[config.mk]
export PLATFORM = asap7
export DESIGN_NAME = alpha_scale
export DESIGN_NICKNAME = d
export VERILOG_FILES = /design/src/rtl/alpha_scale.sv
export SDC_FILE = /design/constraint.sdc
export NUM_CORES = 1
export LEC_CHECK = 0
export BUFFER_PORTS_ARGS = -buffer_cell BUFx2_ASAP7_75t_R
export CORE_ASPECT_RATIO = 0.8
export CORE_MARGIN = 1
export CORE_UTILIZATION = 60
export CORNER = WC
export CTS_CLUSTER_DIAMETER = 30
export CTS_CLUSTER_SIZE = 30
export DETAILED_ROUTE_END_ITERATION = 8
export PLACE_DENSITY = 0.78
export SKIP_CTS_REPAIR_TIMING = 1
export SYNTH_ARGS = -nofsm -noshare
export SYNTH_HDL_FRONTEND = slang
export SYNTH_SLANG_ARGS = --single-unit
[constraint.sdc]
# times in ps, capacitances in fF
create_clock -name clk -period 1030 [get_ports clk]
set_clock_uncertainty 10 [all_clocks]
set_input_delay 206 -clock clk [delete_from_list [all_inputs] [get_ports clk]]
set_output_delay 206 -clock clk [all_outputs]
set_load 1 [all_outputs]
[src/rtl/alpha_scale.sv]
// alpha_scale: rebuilds dark_diff = floor(alpha*denominator/2^ALPHA_W) with an MSB-first shift-add multiplier.
// Define ALPHA_SCALE_ROUND_EN for a round-half-up, saturated result instead of truncation.
module alpha_scale #(
  parameter int ALPHA_W = 7,
  parameter int DEN_W   = 8
) (
  input  logic               clk,
  input  logic               rst_n,
  input  logic               in_valid,
  output logic               in_ready,
  input  logic [ALPHA_W-1:0] alpha,
  input  logic [DEN_W-1:0]   denominator,
  output logic               out_valid,
  input  logic               out_ready,
  output logic [DEN_W-1:0]   dark_diff
);

  // state | meaning
  // IDLE  | ready for a new alpha/denominator pair
  // BUSY  | one shift-add step per cycle, alpha bit cnt down to bit 0
  // DONE  | result held on dark_diff until out_ready
  typedef enum logic [1:0] {IDLE, BUSY, DONE} state_t;

  localparam int ACC_W = ALPHA_W + DEN_W;
  localparam int CNT_W = (ALPHA_W > 1) ? $clog2(ALPHA_W) : 1;

  state_t             state, state_nxt;
  logic [ALPHA_W-1:0] alpha_q;
  logic [DEN_W-1:0]   den_q;
  logic [ACC_W-1:0]   acc;
  logic [CNT_W-1:0]   cnt;
  logic               last_step;
  logic [DEN_W-1:0]   result;

  assign last_step = (cnt == '0);

  always_ff @(posedge clk) begin
    if (!rst_n) state <= IDLE;
    else        state <= state_nxt;
  end

  always_comb begin
    state_nxt = state;
    in_ready  = 1'b0;
    out_valid = 1'b0;
    case (state)
      IDLE: begin
        in_ready = 1'b1;
        if (in_valid) state_nxt = BUSY;
      end
      BUSY: begin
        if (last_step) state_nxt = DONE;
      end
      DONE: begin
        out_valid = 1'b1;
        if (out_ready) state_nxt = IDLE;
      end
      default: state_nxt = IDLE;
    endcase
  end

  always_ff @(posedge clk) begin
    if (!rst_n) begin
      alpha_q <= '0;
      den_q   <= '0;
      acc     <= '0;
      cnt     <= '0;
    end else if (state == IDLE && in_valid) begin
      alpha_q <= alpha;
      den_q   <= denominator;
      acc     <= '0;
      cnt     <= CNT_W'(ALPHA_W - 1);
    end else if (state == BUSY) begin
      acc <= {acc[ACC_W-2:0], 1'b0} + (alpha_q[cnt] ? ACC_W'(den_q) : '0);
      if (!last_step) cnt <= cnt - CNT_W'(1);
    end
  end

`ifdef ALPHA_SCALE_ROUND_EN
  // One extra bit so the half-LSB add cannot wrap before saturation.
  logic [ACC_W:0] acc_rnd;
  logic [DEN_W:0] rnd_q;
  logic           unused_rnd_lsbs;

  assign acc_rnd         = {1'b0, acc} + ((ACC_W + 1)'(1) << (ALPHA_W - 1));
  assign rnd_q           = acc_rnd[ACC_W:ALPHA_W];
  assign result          = rnd_q[DEN_W] ? '1 : rnd_q[DEN_W-1:0];
  assign unused_rnd_lsbs = ^acc_rnd[ALPHA_W-1:0];
`else
  logic unused_acc_lsbs;

  assign result          = acc[ACC_W-1:ALPHA_W];
  assign unused_acc_lsbs = ^acc[ALPHA_W-1:0];
`endif

  assign dark_diff = out_valid ? result : '0;

endmodule
# Yosys cells after proc, flatten, opt, wreduce, memory -nomap -nowiden
# Index checks and enable logic that the tools add are counted.
[op_classes] eq_ne=6 n_mul=0 add_sub_neg=2 n_lt_le_gt_ge=1 shift=0 n_mux=13 bitwise_logic=2 n_reduce_logical=8 div_mod_pow=0
[op_table] cell="$mux 8" count=2
[op_table] cell="$add 15x8->15" count=1
[op_table] cell="$mux 3" count=3
[op_table] cell="$mux 2" count=3
[op_table] cell="$ne 2x2->1 const B" count=3
[op_table] cell="$pmux 2 s3" count=1
[op_table] cell="$lt 3x4->1 const B" count=1
[op_table] cell="$reduce_and 2->1" count=2
[op_table] cell="$bmux 1 s3" count=1
[op_table] cell="$logic_not 3->1" count=1
[op_table] cell="$mux 1" count=3
[op_table] cell="$reduce_and 3->1" count=1
[op_table] cell="$sub 3x1->3 const B" count=1
[op_table] cell="$eq 2x1->1 const B" count=1
[op_table] cell="$eq 2x2->1 const B" count=1
[op_table] cell="$logic_not 2->1" count=1
[op_table] cell="$ne 2x1->1 const B" count=1
[op_table] cell="$not 1->1" count=2
[op_table] cell="$reduce_bool 2->1" count=1
[op_table] cell="$reduce_or 2->1" count=1
[op_table] cell="$logic_and 1x1->1" count=1
[totals] mem_count=0 out_inout_bits=10 inputBits=19 ramBits=0 wordCells=38 latchBits=0 rom_bits=0 ff_bits=35

# Logic depth before layout (Yosys ltp)
# Gate-level depths: netlist of the first run.
[logic_depth] word_depth=4 ltp_mapped=17 ltp_nobuf=14

# Worst setup path before layout of the first run
# No wires, ideal clock.
[synth_timing] path_kind="register to register" startpoint="register cnt[0]" endpoint="register acc[7]" t_arrival_ps=721.0 required_time_ps=992.4 setup_ps=27.6 path_slack_ps=271.4 period_less_slack_ps=758.6 stages_incl_launch_ff=17 path_cell_list="DFFHQNx1 -> BUFx6f -> NAND2x1 -> OA211x2 -> OR3x2 -> NAND2x1 -> NOR2x1 -> FAx1 -> OR3x1 -> OA21x2 -> OA21x2 -> AO21x1 -> AO21x1 -> OAI21x1 -> XOR2x2 -> AO32x1 -> BUFx2"
[synth_via] elab_chain_cells=4
[synth_lines] element="start, declared" line_no="31" source="logic [CNT_W-1:0] cnt;"
[synth_lines] element="start signal, assigned" line_no="72" source="cnt <= CNT_W'(ALPHA_W - 1);"
[synth_lines] element="start signal, assigned" line_no="75" source="if (!last_step) cnt <= cnt - CNT_W'(1);"
[synth_lines] element="$bmux 1 s3" line_no="74" source="acc <= {acc[ACC_W-2:0], 1'b0} + (alpha_q[cnt] ? ACC_W'(den_q) : '0);"
[synth_lines] element="$mux 1 (implied by the code)" line_no="74"
[synth_lines] element="$mux 8" line_no="74"
[synth_lines] element="$add 15x8->15" line_no="74"
[synth_lines] element="end signal, assigned" line_no="74"
[synth_lines] element="end, declared" line_no="30" source="logic [ACC_W-1:0] acc;"
# Every way passes these cells. The select of a mux whose other input is x is not followed.
# A chain may end at the register's enable or synchronous reset.

# Final worst setup path of the first run
[layout_timing] startpoint="register cnt[0]" endpoint="register acc[11]"
# Same word-level chain as after synthesis.

==> metrics.md, run 1 <==
| Metric | Value |
|---|---|
| Mapped Avg Cell Area | 0.122 um^2 |
| Leak | 466 nW |
| Setup violators final | 0 |
| Clock Path Buffers | 2 |
| Synth Cell Area | 37.3 um^2 |
| Post-synth ARST share | 0% |
| H-tree Lvls | 2 |
| Antenna Diode Count | 0 |
| CP Max Fanout | 11 |
| Die Wd | 10.8 um |
| DRT iter0 DRCs | 54 |
| Crit-path cells | INVx1 -> AO21x1 -> AOI22x1 -> NAND2x1 -> NOR2x1 -> FAx1 -> OR3x1 -> OA21x2 -> OA21x2 -> AO21x1 -> AO221x1 -> AO21x1 -> XNOR2x2 -> AO22x1 |
| CP arrival | 877 ps |
| Fin crit share | 80.4% |
| First-pass GRT wire length | 1.07 mm |
| Share of cells above drive strength 1 | 40.3% |
| CP Launch Type | flip-flop |
| Syn-to-layout area delta | 3.24% |
| Vias per inst | 7.52 |
| Starting Density | 63.2% |
| Core outline area | 59.0 um^2 |
| Final WL | 667 um |
| Pwr/cell area | 2240 nW/um^2 |
| Residual DRC | 0 |
| Commonest cells post-synth | BUFx2 (40), DFFHQNx1 (35), INVx1 (24), NAND2x1 (24), OA211x2 (24) |
| #FFs+latches synth | 35 |
| M3 wire length | 317 um |
| Ys flop type | DFFHQNx1 |
| TNS Setup | 0 ps |
| Clk slew on worst S/H paths | 55 ps |
| Buf/Inv on CP | 1 |
| Ports | 29 |
| Most common cell in the netlist | BUFx2 |
| Crit path largest cell delay | 140 ps |
| Pin count of the biggest net entering global routing | 24 |
| # rows | 25 |
| Worst rel slew slack | 34.4% |
| Post-DRT Antenna Nets | 0 |
| Clock sinks | 35 |
| Vias in the first global route | 2437 |
| Top cell type by total area after synthesis | DFFHQNx1 |
| Slew Viols, Final | 0 |
| Run status | complete, no violations |
| Via count | 2632 |
| DRT Pass-1 Iters | 4 |
| Warnings from Yosys | 1 |
| Setup crit end kind | flip-flop |
| WL M2 | 262 um |
| Post-detail-place hpwl | 495 um |
| VDD IR max | 680 uV |
| Worst slew pin tran | 210 ps |
| Most common cell on crit path | AO21x1 |
| Clock latency on the worst-skew pair | 80 ps |
| Final hold violation count | 0 |
| Total Die Area | 98.0 um^2 |
| Synth top area cells | DFFHQNx1 (27%), BUFx2 (7.8%), OA211x2 (7.5%) |
| Required time of the critical path | 1079 ps |
| Root Buffer | BUFx2 |
| Top cell type's share of synthesized area | 27.3% |
| RSZ-0062 raised after global routing | false |
| TritonCTS clock tree | built |
| Die H | 9.06 um |
| DR WL M4 | 67 um |
| WL/cell | 1.91 um |
| Fmax | 1210 MHz |
| Synth Instances | 307 |
| Final GP Congestion | 0.536 |
| Sequential share of the synthesized area | 27.3% |
| Number of buffers added on ports | 28 |
| Library cells used by synthesis | 37 |
| Crit-path slowest cell | DFFHQNx1 |
| Total gr overflow | 0 |
| Fin crit period | 828 ps |
| Critical path class | reg -> reg |
| All-layer global routing usage | 8.74% |
| Nets | 319 |
| Max Cap Viol | 0 |
| Non-Filler Instances | 350 |
| Cell family with most CP delay | compound AO/OA/AOI/OAI gates |
| Cell Count Post-Placement | 342 |
| Syn nets | 327 |
| Hold Path Class | reg -> reg |
| TritonCTS Buffers | 5 |
| Fillcell total | 323 |
registers in the layout, summed over array words and instances, names as in the netlist:
signal	count
den_q	8
alpha_q	7
state	2
acc	15
cnt	3
placed cells by master, fill, tap and decap left out, drive strengths merged, types with 2 or more instances in the layout:
master	synthesis	layout
OA211	24	24
AO211	2	2
DFFHQN	35	35
XOR2	5	5
OR5	2	2
AO221	2	2
OAI21	6	6
AO22	6	6
AO32	5	5
OR4	7	7
OR3	13	13
NOR2	11	11
AOI211	2	2
NAND2	24	24
AO31	2	2
OA31	6	6
AND3	13	13
OR2	9	9
AO21	18	18
NOR3	2	2
AND2	14	14
XNOR2	4	4
OA21	14	14
BUF	44	37
INV	24	24
AOI21	3	3
AND4	5	5
area by class of cell:
| type | count | area, um^2 | share of cell area (%) |
|---|---|---|---|
| clock buffers | 8 | 1.08 | 2.80 |
| inverters | 24 | 1.05 | 2.72 |
| multi-input cells | 204 | 22.6 | 58.7 |
| flip-flops and latches | 35 | 10.2 | 26.5 |
| well taps | 50 | 1.46 | 3.78 |
| repair buffers | 29 | 2.11 | 5.48 |
kinds of logic (layout without fill, tap and decap cells):
logic type / after synthesis / after routing / share of synthesized area [%]
AO/OA/AOI/OAI: 92 / 92 / 30.7
buffers and inverters: 68 / 61 / 12.0
XOR/XNOR: 9 / 9 / 3.87
AND/OR/NAND/NOR: 101 / 101 / 25.2
adder cells (fa/ha/maj): 2 / 2 / 0.898
flip-flops: 35 / 35 / 27.3
path summary, 6_finish.rpt:
path | start | end | slack (ps) | cells after the start
worst max register to register | cnt[0]$_SDFFE_PP0P_ | acc[11]$_SDFFE_PP0P_ | 202 | 14
worst min-delay path | acc[14]$_SDFFE_PP0P_ | acc[14]$_SDFFE_PP0P_ | 86 | 2
worst max-delay path | cnt[0]$_SDFFE_PP0P_ | acc[11]$_SDFFE_PP0P_ | 202 | 14
worst min register to register | acc[14]$_SDFFE_PP0P_ | acc[14]$_SDFFE_PP0P_ | 86 | 2
worst min-delay path: stages, from the launching register on:
cell and delay [ps]:
DFFHQNx1 79, INVx1 15, AO32x1 31
metal layers:
| layer | up-vias | global-route usage [%] | part of all wire, % |
|---|---|---|---|
| M1 | 1046 | - | - |
| M2 | 1400 | 20.1 | 39 |
| M3 | 161 | 17.0 | 48 |
| M4 | 25 | 2.72 | 10 |
| M5 | 0 | 2.56 | 3.0 |
| M6 | 0 | 0 | 0 |
| M7 | - | 0 | 0 |
where the power goes:
| group | internal [W] | total [W] | switching [W] |
|---|---|---|---|
| registers | 0.0000347 | 0.0000383 | 0.00000352 |
| logic | 0.0000103 | 0.0000216 | 0.0000109 |
| clock network | 0.0000154 | 0.0000265 | 0.0000111 |
| total | 0.0000604 | 0.0000864 | 0.0000256 |
stage by stage:
stage	hold slack, ps	area [um^2]	utilization (%)	worst slack (ps)	power [W]
6_report	86.3	38.5	65.3	202	0.0000864
3_3_place_gp	86.5	37.5	63.5	230	0.0000608
2_1_floorplan	96.2	37.3	-	271	0.0000610
3_5_place_dp	86.1	37.5	63.5	209	0.0000610
4_1_cts	85.8	38.5	65.3	200	0.0000863
5_1_grt	90.7	38.5	65.3	171	0.0000888
No activity file was read; power rests on OpenSTA's default activity.
==> run 2: changes to the inputs <==
==> constraint.sdc (replaced) <==
# times in ps, capacitances in fF
create_clock -name clk -period 850 [get_ports clk]
set_clock_uncertainty 10 [all_clocks]
set_input_delay 170 -clock clk [delete_from_list [all_inputs] [get_ports clk]]
set_output_delay 170 -clock clk [all_outputs]
set_load 1 [all_outputs]
==> run 2 against run 1 <==
Global-route usage up 0.10 points. Sequential power up 21%. Highest routed layer unchanged. Final cell count up 0.57%. Largest cell class unchanged.
==> metrics.md, run 2 (synthesis results as in run 1) <==
| Metric | Value |
|---|---|
| Number of buffers added on ports | 28 (unchanged) |
| DRT Pass-1 Iters | 4 (unchanged) |
| Crit path largest cell delay | 105 ps (was 140 ps) |
| Setup crit end kind | flip-flop (unchanged) |
| Ports | 29 (unchanged) |
| Antenna Diode Count | 0 (unchanged) |
| All-layer global routing usage | 8.85% (was 8.74%) |
| Final GP Congestion | 0.532 (was 0.536) |
| Nets | 321 (was 319) |
| P_sw | 0.0000313 W (was 0.0000256 W) |
| Fin crit share | 93.8% (was 80.4%) |
| Clk slew on worst S/H paths | 57 ps (was 55 ps) |
| Clock sinks | 35 (unchanged) |
| Core outline area | 59.0 um^2 (unchanged) |
| Vias in the first global route | 2507 (was 2437) |
| Clock latency on the worst-skew pair | 80 ps (about the same) |
| TritonCTS clock tree | built (unchanged) |
| Root Buffer | BUFx2 (unchanged) |
| Biggest register | acc (unchanged) |
| Total Die Area | 98.0 um^2 (unchanged) |
| Clock Path Buffers | 2 (unchanged) |
| Buf/Inv on CP | 0 (was 1) |
| VDD IR max | 865 uV (was 680 uV) |
| Vias per inst | 7.50 (was 7.52) |
| Fin crit period | 797 ps (was 828 ps) |
| Starting Density | 63.2% (unchanged) |
| Crit-path cells | NAND2x1 -> OA211x2 -> OR3x2 -> NAND2x1 -> NOR2x1 -> FAx1 -> OR3x1 -> OA21x2 -> OA21x2 -> AO21x1 -> AO21x1 -> OAI21x1 -> XOR2x2 -> AO32x1 (was INVx1 -> AO21x1 -> AOI22x1 -> NAND2x1 -> NOR2x1 -> FAx1 -> OR3x1 -> OA21x2 -> OA21x2 -> AO21x1 -> AO221x1 -> AO21x1 -> XNOR2x2 -> AO22x1) |
| Required time of the critical path | 897 ps (was 1079 ps) |
| Post-detail-place hpwl | 492 um (was 495 um) |
| Fillcell total | 328 (was 323) |
| DRT iter0 DRCs | 71 (was 54) |
| RSZ-0062 raised after global routing | false (unchanged) |
| Post-DRT Antenna Nets | 0 (unchanged) |
| Switching Share | 29.7% (was 29.6%) |
| Die Wd | 10.8 um (unchanged) |
| Max Cap Viol | 0 (unchanged) |
| Hold Slack | 87.4 ps (was 86.3 ps) |
| Regs by FF count | acc (15), den_q (8), alpha_q (7) (unchanged) |
| TritonCTS Buffers | 5 (unchanged) |
| First-pass GRT wire length | 1.09 mm (was 1.07 mm) |
| Fmax | 1250 MHz (was 1210 MHz) |
| CP arrival | 844 ps (was 877 ps) |
| Die H | 9.06 um (unchanged) |
| Crit-path slowest cell | DFFHQNx1 (unchanged) |
| Hold Path Class | reg -> reg (unchanged) |
| Clk pwr share | 30.7% (about the same) |
| Residual DRC | 0 (unchanged) |
| Leak | 469 nW (was 466 nW) |
| H-tree Lvls | 2 (unchanged) |
| Slew Viols, Final | 0 (unchanged) |
| Fin util | 65.5% (was 65.3%) |
| Run status | complete, no violations (unchanged) |
| CP Launch Type | flip-flop (unchanged) |
| Share of cells above drive strength 1 | 40.7% (was 40.3%) |
| Total gr overflow | 0 (unchanged) |
| Critical path class | reg -> reg (unchanged) |
| WL/cell | 1.87 um (was 1.91 um) |
| Most common cell after layout, fill and taps aside | BUFx2 |
| Internal | 0.0000734 W (was 0.0000604 W) |
| Flop pwr share | 44.1% (was 44.3%) |
| Worst rel slew slack | 28.7% (was 34.4%) |
| TNS Setup | 0 ps (unchanged) |
| Non-Filler Instances | 352 (was 350) |
| Cell family with most CP delay | compound AO/OA/AOI/OAI gates (unchanged) |
| Final WL | 659 um (was 667 um) |
| # rows | 25 (unchanged) |
| Pwr/cell area | 2720 nW/um^2 (was 2240 nW/um^2) |
| Largest register FFs | 15 (unchanged) |
| Via count | 2639 (was 2632) |
| Final hold violation count | 0 (unchanged) |
| Pin count of the biggest net entering global routing | 24 (unchanged) |
| Combinational share of power | 25.3% (was 25.0%) |
| Setup violators final | 0 (unchanged) |
| Placement Cell Area | 37.6 um^2 (was 37.5 um^2) |
| Most frequent cells in the layout | BUFx2 (37), DFFHQNx1 (35), INVx1 (24), NAND2x1 (24), OA211x2 (24) (was DFFHQNx1 (35), BUFx2 (35), INVx1 (24), NAND2x1 (24), OA211x2 (24)) |
| Post-route cell area | 38.7 um^2 (was 38.5 um^2) |
| Worst slew pin tran | 228 ps (was 210 ps) |
| Syn-to-layout area delta | 3.63% (was 3.24%) |
| Cell Count Post-Placement | 344 (was 342) |
| CP Max Fanout | 7 (was 11) |
run 2: path summary, 6_finish.rpt:
path	from	endpoint	slack, ps	depth (start not counted)
hold / removal	acc[14]$_SDFFE_PP0P_	acc[14]$_SDFFE_PP0P_	87	2
hold reg to reg	acc[14]$_SDFFE_PP0P_	acc[14]$_SDFFE_PP0P_	87	2
setup / recovery	cnt[0]$_SDFFE_PP0P_	acc[7]$_SDFFE_PP0P_	53	14
setup reg to reg	cnt[0]$_SDFFE_PP0P_	acc[7]$_SDFFE_PP0P_	53	14
run 2: area by class of cell:
cell class / instances / area [um^2] / share of cell area [%]
sequential: 35 / 10.2 / 26.4
timing repair buffer: 31 / 2.26 / 5.84
clock buffer: 8 / 1.08 / 2.79
inverter: 24 / 1.05 / 2.71
tap: 50 / 1.46 / 3.77
multi-input combinational: 204 / 22.6 / 58.5
run 2: stage by stage:
stage	setup slack, ps	total power [W]
global placement	95.6	0.0000739
detailed placement	84.1	0.0000742
floorplan	91.4	0.0000738
global route	35.6	0.000108
CTS	64.4	0.000105
finish	53.1	0.000105
run 2: power groups by stage:
stage | Combinational (W) | Clock [W] | Sequential, W
after CTS | 0.0000264 | 0.0000323 | 0.0000462
final | 0.0000265 | 0.0000323 | 0.0000463
after detailed placement | 0.0000263 | 0 | 0.0000479
after global routing | 0.0000278 | 0.0000334 | 0.0000466
after floorplan | 0.0000283 | 0 | 0.0000455
after global placement | 0.0000261 | 0 | 0.0000479
run 2: worst reg2reg max path: stages, from the launching register on:
cell      delay (ps)
DFFHQNx1         105
NAND2x1           18
OA211x2           66
OR3x2             72
NAND2x1           54
NOR2x1            43
FAx1              76
OR3x1             74
OA21x2            46
OA21x2            31
AO21x1            28
AO21x1            38
OAI21x1           25
XOR2x2            53
AO32x1            36
run 2: per-layer routing:
layer  vias to the layer above  wire (um)  track usage, %
M1                        1050          -               -
M2                        1405        265            20.6
M3                         161        318            17.5
M4                          23         60            2.55
M5                           0         15            2.07
M6                           0          0               0
M7                           -          0               0
